--- src/rtl/instr_stream_rx.sv ---
// Instruction stream receiver. It assembles WORDS tagged AXI-Stream beats into
// one wide instruction and checks that the beat tags arrive in order. Beats that
// arrive out of order are dropped and the receiver resynchronises. A finished
// instruction is offered to the decoder over a valid/ready port.
module instr_stream_rx #(
    parameter int unsigned           DATA_WIDTH = 64,
    parameter int unsigned           WORDS      = 8,
    parameter int unsigned           TAG_WIDTH  = 4,
    parameter logic [TAG_WIDTH-1:0]  TAG_BASE   = 4'h8,
    parameter int unsigned           CNT_WIDTH  = 16
) (
    input  logic                        clk,
    input  logic                        rst_n,
    input  logic                        s_axis_instr_tvalid,
    output logic                        s_axis_instr_tready,
    input  logic [DATA_WIDTH-1:0]       s_axis_instr_tdata,
    output logic                        m_instr_valid,
    input  logic                        m_instr_ready,
    output logic [WORDS*DATA_WIDTH-1:0] m_instr_data,
    output logic [CNT_WIDTH-1:0]        instr_cnt,
    output logic [CNT_WIDTH-1:0]        err_cnt,
    output logic                        err_flag
);

    localparam int unsigned IDX_W = (WORDS > 1) ? $clog2(WORDS) : 1;
    localparam int unsigned LAST  = WORDS - 1;

    typedef enum logic [1:0] {
        IDLE    = 2'd0,
        COLLECT = 2'd1,
        HOLD    = 2'd2
    } state_t;

    state_t               state;
    logic [IDX_W-1:0]     idx;
    logic [TAG_WIDTH-1:0] tag;
    logic [TAG_WIDTH-1:0] exp_tag;
    logic                 beat_fire;
    logic                 hand_off;
    logic                 tag_ok;
    logic                 tag_err;
    logic                 restart;
    logic                 last_word;

    // While an instruction is being held, a beat can only be taken in the cycle the decoder accepts it.
    assign s_axis_instr_tready = (state != HOLD) || m_instr_ready;

    // Beat decode. idx is zero outside COLLECT, so the expected tag is TAG_BASE there.
    always_comb begin
        tag       = s_axis_instr_tdata[DATA_WIDTH-1 -: TAG_WIDTH];
        exp_tag   = TAG_BASE + TAG_WIDTH'(idx);
        beat_fire = s_axis_instr_tvalid && s_axis_instr_tready;
        hand_off  = (state == HOLD) && m_instr_ready;
        tag_ok    = beat_fire && (tag == exp_tag);
        tag_err   = beat_fire && (tag != exp_tag);
        restart   = tag_err && (state == COLLECT) && (tag == TAG_BASE);
        last_word = (idx == IDX_W'(LAST));
    end

    // Sequencing FSM and beat index.
    always_ff @(posedge clk or negedge rst_n) begin
        if (!rst_n) begin
            state <= IDLE;
            idx   <= '0;
        end else if (tag_ok) begin
            if (last_word) begin
                state <= HOLD;
                idx   <= '0;
            end else begin
                state <= COLLECT;
                idx   <= idx + IDX_W'(1);
            end
        end else if (restart) begin
            state <= COLLECT;
            idx   <= IDX_W'(1);
        end else if (tag_err || hand_off) begin
            state <= IDLE;
            idx   <= '0;
        end
    end

    // Word storage; written only by accepted beats, so it stays stable while the instruction is held.
    always_ff @(posedge clk or negedge rst_n) begin
        if (!rst_n) begin
            m_instr_data <= '0;
        end else if (tag_ok) begin
            m_instr_data[int'(idx)*DATA_WIDTH +: DATA_WIDTH] <= s_axis_instr_tdata;
        end else if (restart) begin
            m_instr_data[DATA_WIDTH-1:0] <= s_axis_instr_tdata;
        end
    end

    // Instruction valid rises the cycle after the last beat and drops when the decoder takes it.
    always_ff @(posedge clk or negedge rst_n) begin
        if (!rst_n) begin
            m_instr_valid <= 1'b0;
        end else if (tag_ok && last_word) begin
            m_instr_valid <= 1'b1;
        end else if (hand_off) begin
            m_instr_valid <= 1'b0;
        end
    end

    // Hand-off counter; wraps.
    always_ff @(posedge clk or negedge rst_n) begin
        if (!rst_n) begin
            instr_cnt <= '0;
        end else if (hand_off) begin
            instr_cnt <= instr_cnt + CNT_WIDTH'(1);
        end
    end

    // Tag error counter (saturating) and sticky error flag; one event per offending beat.
    always_ff @(posedge clk or negedge rst_n) begin
        if (!rst_n) begin
            err_cnt  <= '0;
            err_flag <= 1'b0;
        end else if (tag_err) begin
            err_flag <= 1'b1;
            if (err_cnt != {CNT_WIDTH{1'b1}}) begin
                err_cnt <= err_cnt + CNT_WIDTH'(1);
            end
        end
    end

endmodule

--- config.mk ---
export PLATFORM = ihp-sg13g2
export DESIGN_NAME = instr_stream_rx
export DESIGN_NICKNAME = d
export VERILOG_FILES = /design/src/rtl/instr_stream_rx.sv
export SDC_FILE = /design/constraint.sdc
export NUM_CORES = 1
export LEC_CHECK = 0
export BUFFER_PORTS_ARGS = -buffer_cell sg13g2_buf_2
export CORE_UTILIZATION = 50
export DETAILED_ROUTE_END_ITERATION = 16
export PLACE_DENSITY = 0.78
export SLEW_MARGIN = 20
export SYNTH_ARGS = -nofsm -noshare
export SYNTH_HDL_FRONTEND = slang
export SYNTH_SLANG_ARGS = --single-unit
export TNS_END_PERCENT = 50
--- constraint.sdc ---
create_clock -name clk -period 4.6 [get_ports clk]
set_clock_uncertainty 0.2 [all_clocks]
set_input_delay 0.23 -clock clk [delete_from_list [all_inputs] [get_ports clk]]
set_output_delay 0.23 -clock clk [all_outputs]
set_load 0.02 [all_outputs]
==> results of run 1 <==
-- cell usage in the layout, fill, tap and decap left out, types with 12 or more instances in the layout --
master / count
buf_1: 166
dlygate4sd3_1: 63
buf_2: 622
xnor2_1: 22
nand3_1: 13
mux2_1: 482
buf_16: 97
nor2_1: 12
nand2_1: 16
dfrbpq_1: 551
nand4_1: 14
or2_1: 16
-- state kept, by name (all words and copies together), names as in the netlist --
register and flops:
m_instr_data 512, idx 3, state 2, err_flag 1
m_instr_valid 1, err_cnt 16, instr_cnt 16
-- metrics by stage --
| step | cells | util, % | hold slack, ps |
|---|---|---|---|
| 6_report | 2150 | 64.4 | 70.2 |
| 5_1_grt | 2150 | 64.4 | 66.9 |
| 4_1_cts | 2150 | 64.4 | 20.6 |
| 3_5_place_dp | 1989 | 57.4 | 64.2 |
| 3_3_place_gp | 1989 | 57.4 | 59.7 |
| 2_1_floorplan | 1327 | - | 110 |
-- per-layer routing --
metal / global-route usage (%) / vias up / part of all wire [%]
Metal1: - / 6680 / -
Metal2: 28.7 / 6816 / 53
Metal3: 18.8 / 272 / 45
Metal4: 0.360 / 10 / 2.5
Metal5: 0 / - / 0.030
-- worst min-delay path, delay by kind of cell (launching register included) --
kind	cells	cell delay, ps
buffers and inverters	1	30
DFF	1	180
and+or+nand+nor	1	30
-- cell type report --
cell class / count / area [sq um]
multi-input cells: 639 / 10400
clock inverters: 1 / 5.44
inverters: 10 / 54.4
repair buffers: 852 / 7890
fillers: 3193 / 27500
flip-flops and latches: 551 / 27000
clock buffers: 97 / 4400
-- path summary, 6_finish.rpt --
| check | end | slack, ps | cells after the start |
|---|---|---|---|
| max | m_instr_data[104] | 1790 | 10 |
| min | m_instr_data[60] | 70 | 2 |
| max reg2reg | m_instr_data[104] | 1870 | 8 |
| min reg2reg | m_instr_data[60] | 70 | 2 |
| max in group asynchronous | m_instr_data[174] | 2840 | 7 |
| min in group asynchronous | m_instr_data[376] | 200 | 2 |
-- what timing repair did --
item,CTS,global route
setup endpoints to repair,0,0
gates resized for setup,0,0
hold endpoints to repair,475,0
hold buffers,63,0
-- power by group through the flow --
stage,Sequential (mW),Combinational (mW),Clock [mW]
floorplan,7.11,0.176,0
global placement,7.00,0.672,0
detailed placement,7.00,0.684,0
CTS,6.95,0.722,4.51
global route,6.97,0.766,4.67
finish,6.96,0.722,4.50
-- logic make-up after synthesis --
group,share of synthesized area [%]
simple gates,2.81
flops,68.7
buf+inv,4.77
mux,22.3
xor+xnor,1.11
compound gates,0.314
==> results_dict.tcl, run 1 <==
set metrics [dict create \
    drv_fanout 1 \
    swShare_pct 16.3 \
    portBuffers 614 \
    ant_nets 0 \
    critPathMaxFanout 7 \
    post-cts-setup-buffer-count 0 \
    drv_cap 0 \
    end_kind "flip-flop" \
    syn_inst 1327 \
    placedInstanceArea_sq_um 44300 \
    yosys_warnings 1 \
    cellPowerDensity_nw_per_um2 245 \
    clock-sinks 551 \
    post_synth.cell_area_avg_sq_um 29.6 \
    cts_tree "done" \
    fp.coreArea_sq_um 77200 \
    p_comb_share_pct 5.9 \
    rows 73 \
    arrival_ps 2810 \
    p_switching_mw 1.99 \
    synthTopCellsByCount "dfrbpq_1, mux2_1, buf_1" \
    path_buf_inv 5 \
    ys_seq_area_share_pct 68.7 \
    netlist.top_cell.by_area "dfrbpq_1" \
    area_growth_pct 26.7 \
    antenna_cells 0 \
    drv_slew 0 \
    yosysTopAreaCellShare_pct 68.7 \
    critPathTopFamily "buffers and inverters" \
    io_pins 615 \
    required_ps 4600 \
    fin_crit_ps 2810 \
    fin_nets 2208 \
    rsz0062_at_grt "no" \
    grt_overflow 0 \
    reg2reg_from "idx[1]" \
    wl_metal4_um 2300 \
    firstDrtPassIters 5 \
    critPathSlowestCell "nand3_1" \
    path_cells "dlygate4sd3_1 > buf_2 > xnor2_1 > nand4_1 > nor2_2 > buf_1 > nand3_1 > buf_1 > buf_1 > mux2_1" \
    grt_max_degree 17 \
    die_h_um 315 \
    cp-start-kind "input port" \
    insertion_delay_ps 320 \
    dpl_worst_slack_ps 1840 \
    crit_start "s_axis_instr_tdata[62]" \
    drive_gt1_share_pct 33.7 \
    wl_per_cell_um 43.1 \
    finalInstanceArea_sq_um 49800 \
    die_area_sq_um 99400 \
    irDropWorstVdd_mv 4.89 \
    synth.distinct_cells 29 \
    via_count 13778 \
    synth.area.top_cells "dfrbpq_1, mux2_1, buf_8" \
    syn_nets 1395 \
    wl_um 92700 \
    grt_first_pass_wirelength_um 131000 \
    grt.total_usage_pct 11.7 \
    dp_hpwl_um 70800 \
    dr_wl_metal3_um 41400 \
    critPathKind "input port to flip-flop" \
    path_common_cell "buf_1" \
    leakage_nw 2200 \
    status "finished with violations" \
    syn-cell-area_sq_um 39300 \
    fmaxAchievable_ghz 0.356 \
    worst_slack_ps 1790 \
    hold_class "flip-flop to flip-flop" \
    p_clk_share_pct 37.0 \
    p_int_mw 10.2 \
    clockBufferDepth 3 \
    routed_via_density 6.41 \
    synth.most_common_cell "dfrbpq_1" \
    hold_viol 0 \
    slew_headroom_pct 74.7 \
    setup_viol 0 \
    htree_num_levels 4 \
    cp_slowest_stage_delay_ps 530 \
    drt_iter0_markers 774 \
    grt_pass1_vias 14855 \
    tap_cells 0 \
    path_clk_slew_ps 20 \
    violations "fanout limit" \
    wl_metal2_um 49000 \
    tightest_slew_ps 635 \
    initial_utilization_pct 50.9 \
    ys_seq_elements 551 \
    power_frac_seq_pct 57.1 \
    yosys_most_used_dff "dfrbpq_1" \
    hp-start "m_instr_data[60]" \
    root_buffer "buf_16" \
    antenna_found_initial 0 \
    place_congestion 0.604 \
    finalCritPeriodShare_pct 61.1 \
    die_x_um 315 \
    fin_tns_setup_ps 0 \
    drc 0 \
    cts_buffers 86 \
    total_power_mw 12.2 \
]
No activity file was read; power rests on OpenSTA's default activity.
==> run 2, diff against run 1 <==
Settings changed: ABC_AREA set to 1, PLACE_DENSITY 0.78 to 0.79.
Clock period 4.6 ns to 2.85 ns, I/O delays scaled along.
==> results_dict.tcl, run 2 <==
set metrics [dict create \
    status "finished with violations" \
    violations "fanout limit" \
    htree_num_levels 4 \
    drt_iter0_markers 1562 \
    die_x_um 311 \
    clockBufferDepth 3 \
    setup_viol 0 \
    largest_reg_flops 512 \
    grt.total_usage_pct 13.7 \
    drive_gt1_share_pct 26.7 \
    hp-start "m_instr_data[125]" \
    root_buffer "buf_8" \
    slew_headroom_pct 80.9 \
    insertion_delay_ps 410 \
    irDropWorstVdd_mv 9.03 \
    synth.most_common_cell "dfrbpq_1" \
    hold_viol 0 \
    arrival_ps 2650 \
    reg_top3 "m_instr_data (512), err_cnt (16), instr_cnt (16)" \
    p_clk_share_pct 37.4 \
    critPathKind "flip-flop to flip-flop" \
    hold_depth 1 \
    syn_inst 1925 \
    hold_class "flip-flop to flip-flop" \
    synth.distinct_cells 23 \
    fill_cells 3190 \
    power_frac_seq_pct 57.1 \
    yosys_warnings 1 \
    reg2reg_from "err_cnt[0]" \
    fin_crit_ps 2560 \
    grt_max_degree 17 \
    finalCritPeriodShare_pct 89.8 \
    p_int_mw 16.2 \
    synthTopCellsByCount "dfrbpq_1, nand2_1, o21ai_1" \
    dp_hpwl_um 79300 \
    p_comb_share_pct 5.5 \
    hold_path_end "m_instr_data[125]" \
    die_h_um 311 \
    register_area_sq_um 27000 \
    antenna_found_initial 0 \
    cellPowerDensity_nw_per_um2 386 \
    dp_cells 2699 \
    critPathMaxFanout 7 \
    leakage_nw 2000 \
    end_kind "flip-flop" \
    ys_seq_area_share_pct 70.6 \
    fp.coreArea_sq_um 75100 \
    drc 0 \
    ys_seq_elements 551 \
    cts_buffers 86 \
    cp-start-kind "flip-flop" \
    grt_pass1_vias 17866 \
    via_count 18325 \
    final_common_cell "buf_2" \
    top_register "m_instr_data" \
    p_switching_mw 3.23 \
    portBuffers 614 \
    cts_resized 0 \
    die_area_sq_um 97000 \
    fin_tns_setup_ps 0 \
    area_growth_pct 32.0 \
    rrSetupSlack_ps 290 \
    rsz0062_at_grt "no" \
    clock-sinks 551 \
    wl_per_cell_um 36.8 \
    syn_nets 1993 \
    place_congestion 0.605 \
    post-cts-setup-buffer-count 0 \
    fin_nets 2925 \
    layoutNonFillerInstCount 2867 \
    netlist.top_cell.by_area "dfrbpq_1" \
    synth.area.top_cells "dfrbpq_1, o21ai_1, nand2_1" \
    rows 72 \
    ant_nets 0 \
    swShare_pct 16.6 \
    tightest_slew_ps 480 \
    firstDrtPassIters 5 \
    multiInputGateArea_sq_um 9710 \
    routed_via_density 6.39 \
    required_ps 2940 \
    worstRegToRegCells 11 \
    grt_first_pass_wirelength_um 151000 \
    drv_slew 0 \
    yosys_most_used_dff "dfrbpq_1" \
    yosysTopAreaCellShare_pct 70.6 \
    drv_fanout 1 \
    path_clk_slew_ps 30 \
    grt_overflow 0 \
    io_pins 615 \
    syn-cell-area_sq_um 38200 \
    drv_cap 0 \
    layout_common_cells "buf_2, dfrbpq_1, nand2_1" \
    rr_endpoint "err_cnt[2]" \
    cts_tree "done" \
    antenna_cells 0 \
    initial_utilization_pct 50.9 \
    tap_cells 0 \
    wl_um 105000 \
    fmaxAchievable_ghz 0.391 \
    post_synth.cell_area_avg_sq_um 19.9 \
]
[run 2: cell count changes after synthesis, moves of 20 or more]
cell / before / now
mux2_1: 482 / 0
o21ai_1: 6 / 314
nand2_1: 16 / 322
a21oi_1: 2 / 189
nor2_1: 12 / 196
inv_1: 10 / 102
buf_8: 34 / 1
nand2_2: 0 / 22
buf_1: 66 / 86
[run 2: through the flow]
| step | hold slack, ps | area [sq um] | util (%) | worst slack, ps | total power [mW] |
|---|---|---|---|---|---|
| detailed placement | 65.7 | 44900 | 59.8 | 340 | 12.2 |
| global route | 81.0 | 50400 | 67.2 | 86.8 | 19.8 |
| global placement | 64.2 | 44900 | 59.8 | 552 | 12.1 |
| floorplan | 39.5 | 38200 | - | 945 | 11.6 |
| finish | 75.0 | 50400 | 67.2 | 289 | 19.5 |
| CTS | 74.0 | 50400 | 67.2 | 323 | 19.4 |
[run 2: timing repair]
item,CTS,global route
hold buffers,70,0
endpoints found under the setup margin,0,0
endpoints found under the hold margin,495,0
[run 2: cells by family after synthesis]
kind of cell    share of synthesized area (%)
compound gates                           12.0
xor+xnor                                0.646
buf+inv                                  3.96
flops                                    70.6
simple gates                             12.8
[run 2: final cells by class]
class | count | area share [%]
flip-flops and latches | 551 | 53.5
multi-input cells | 1153 | 19.2
repair buffers | 963 | 17.5
clock inverters | 1 | 0.0108
clock buffers | 97 | 8.68
inverters | 102 | 1.10
[run 2: worst max-delay path by stage]
stage	slack (ps)	from	to
2_1_floorplan	950	err_cnt[0]	err_cnt[4]
3_3_place_gp	550	err_cnt[0]	err_cnt[2]
3_5_place_dp	340	err_cnt[1]	err_cnt[2]
4_1_cts	320	err_cnt[0]	err_cnt[2]
5_1_grt	90	err_cnt[0]	err_cnt[2]
6_report	290	err_cnt[0]	err_cnt[2]
[run 2: worst max-delay path, cell delays in order, from the launching register on]
cell	delay [ps]
dfrbpq_1	230
nand2_2	100
nor3_2	160
nand4_1	230
nor3_2	180
nand3_1	250
nor3_2	200
nand3_1	310
nand2_2	180
buf_1	250
nand2_1	90
nand2_1	40
[run 2: metal layers]
| metal | wire length [um] | share of wire, % | vias to the layer above | GRT usage [%] |
|---|---|---|---|---|
| Metal5 | 9 | 0.0085 | - | 0 |
| Metal4 | 6970 | 6.6 | 4 | 1.29 |
| Metal3 | 46200 | 44 | 767 | 21.1 |
| Metal2 | 52300 | 50 | 8924 | 33.7 |
| Metal1 | - | - | 8630 | - |
[run 2: power groups by stage]
stage | Clock, mW | Sequential [mW] | Combinational, mW
detailed placement | 0 | 11.2 | 1.00
finish | 7.28 | 11.1 | 1.08
global route | 7.55 | 11.1 | 1.15
floorplan | 0 | 11.3 | 0.243
global placement | 0 | 11.2 | 0.976
CTS | 7.27 | 11.1 | 1.07
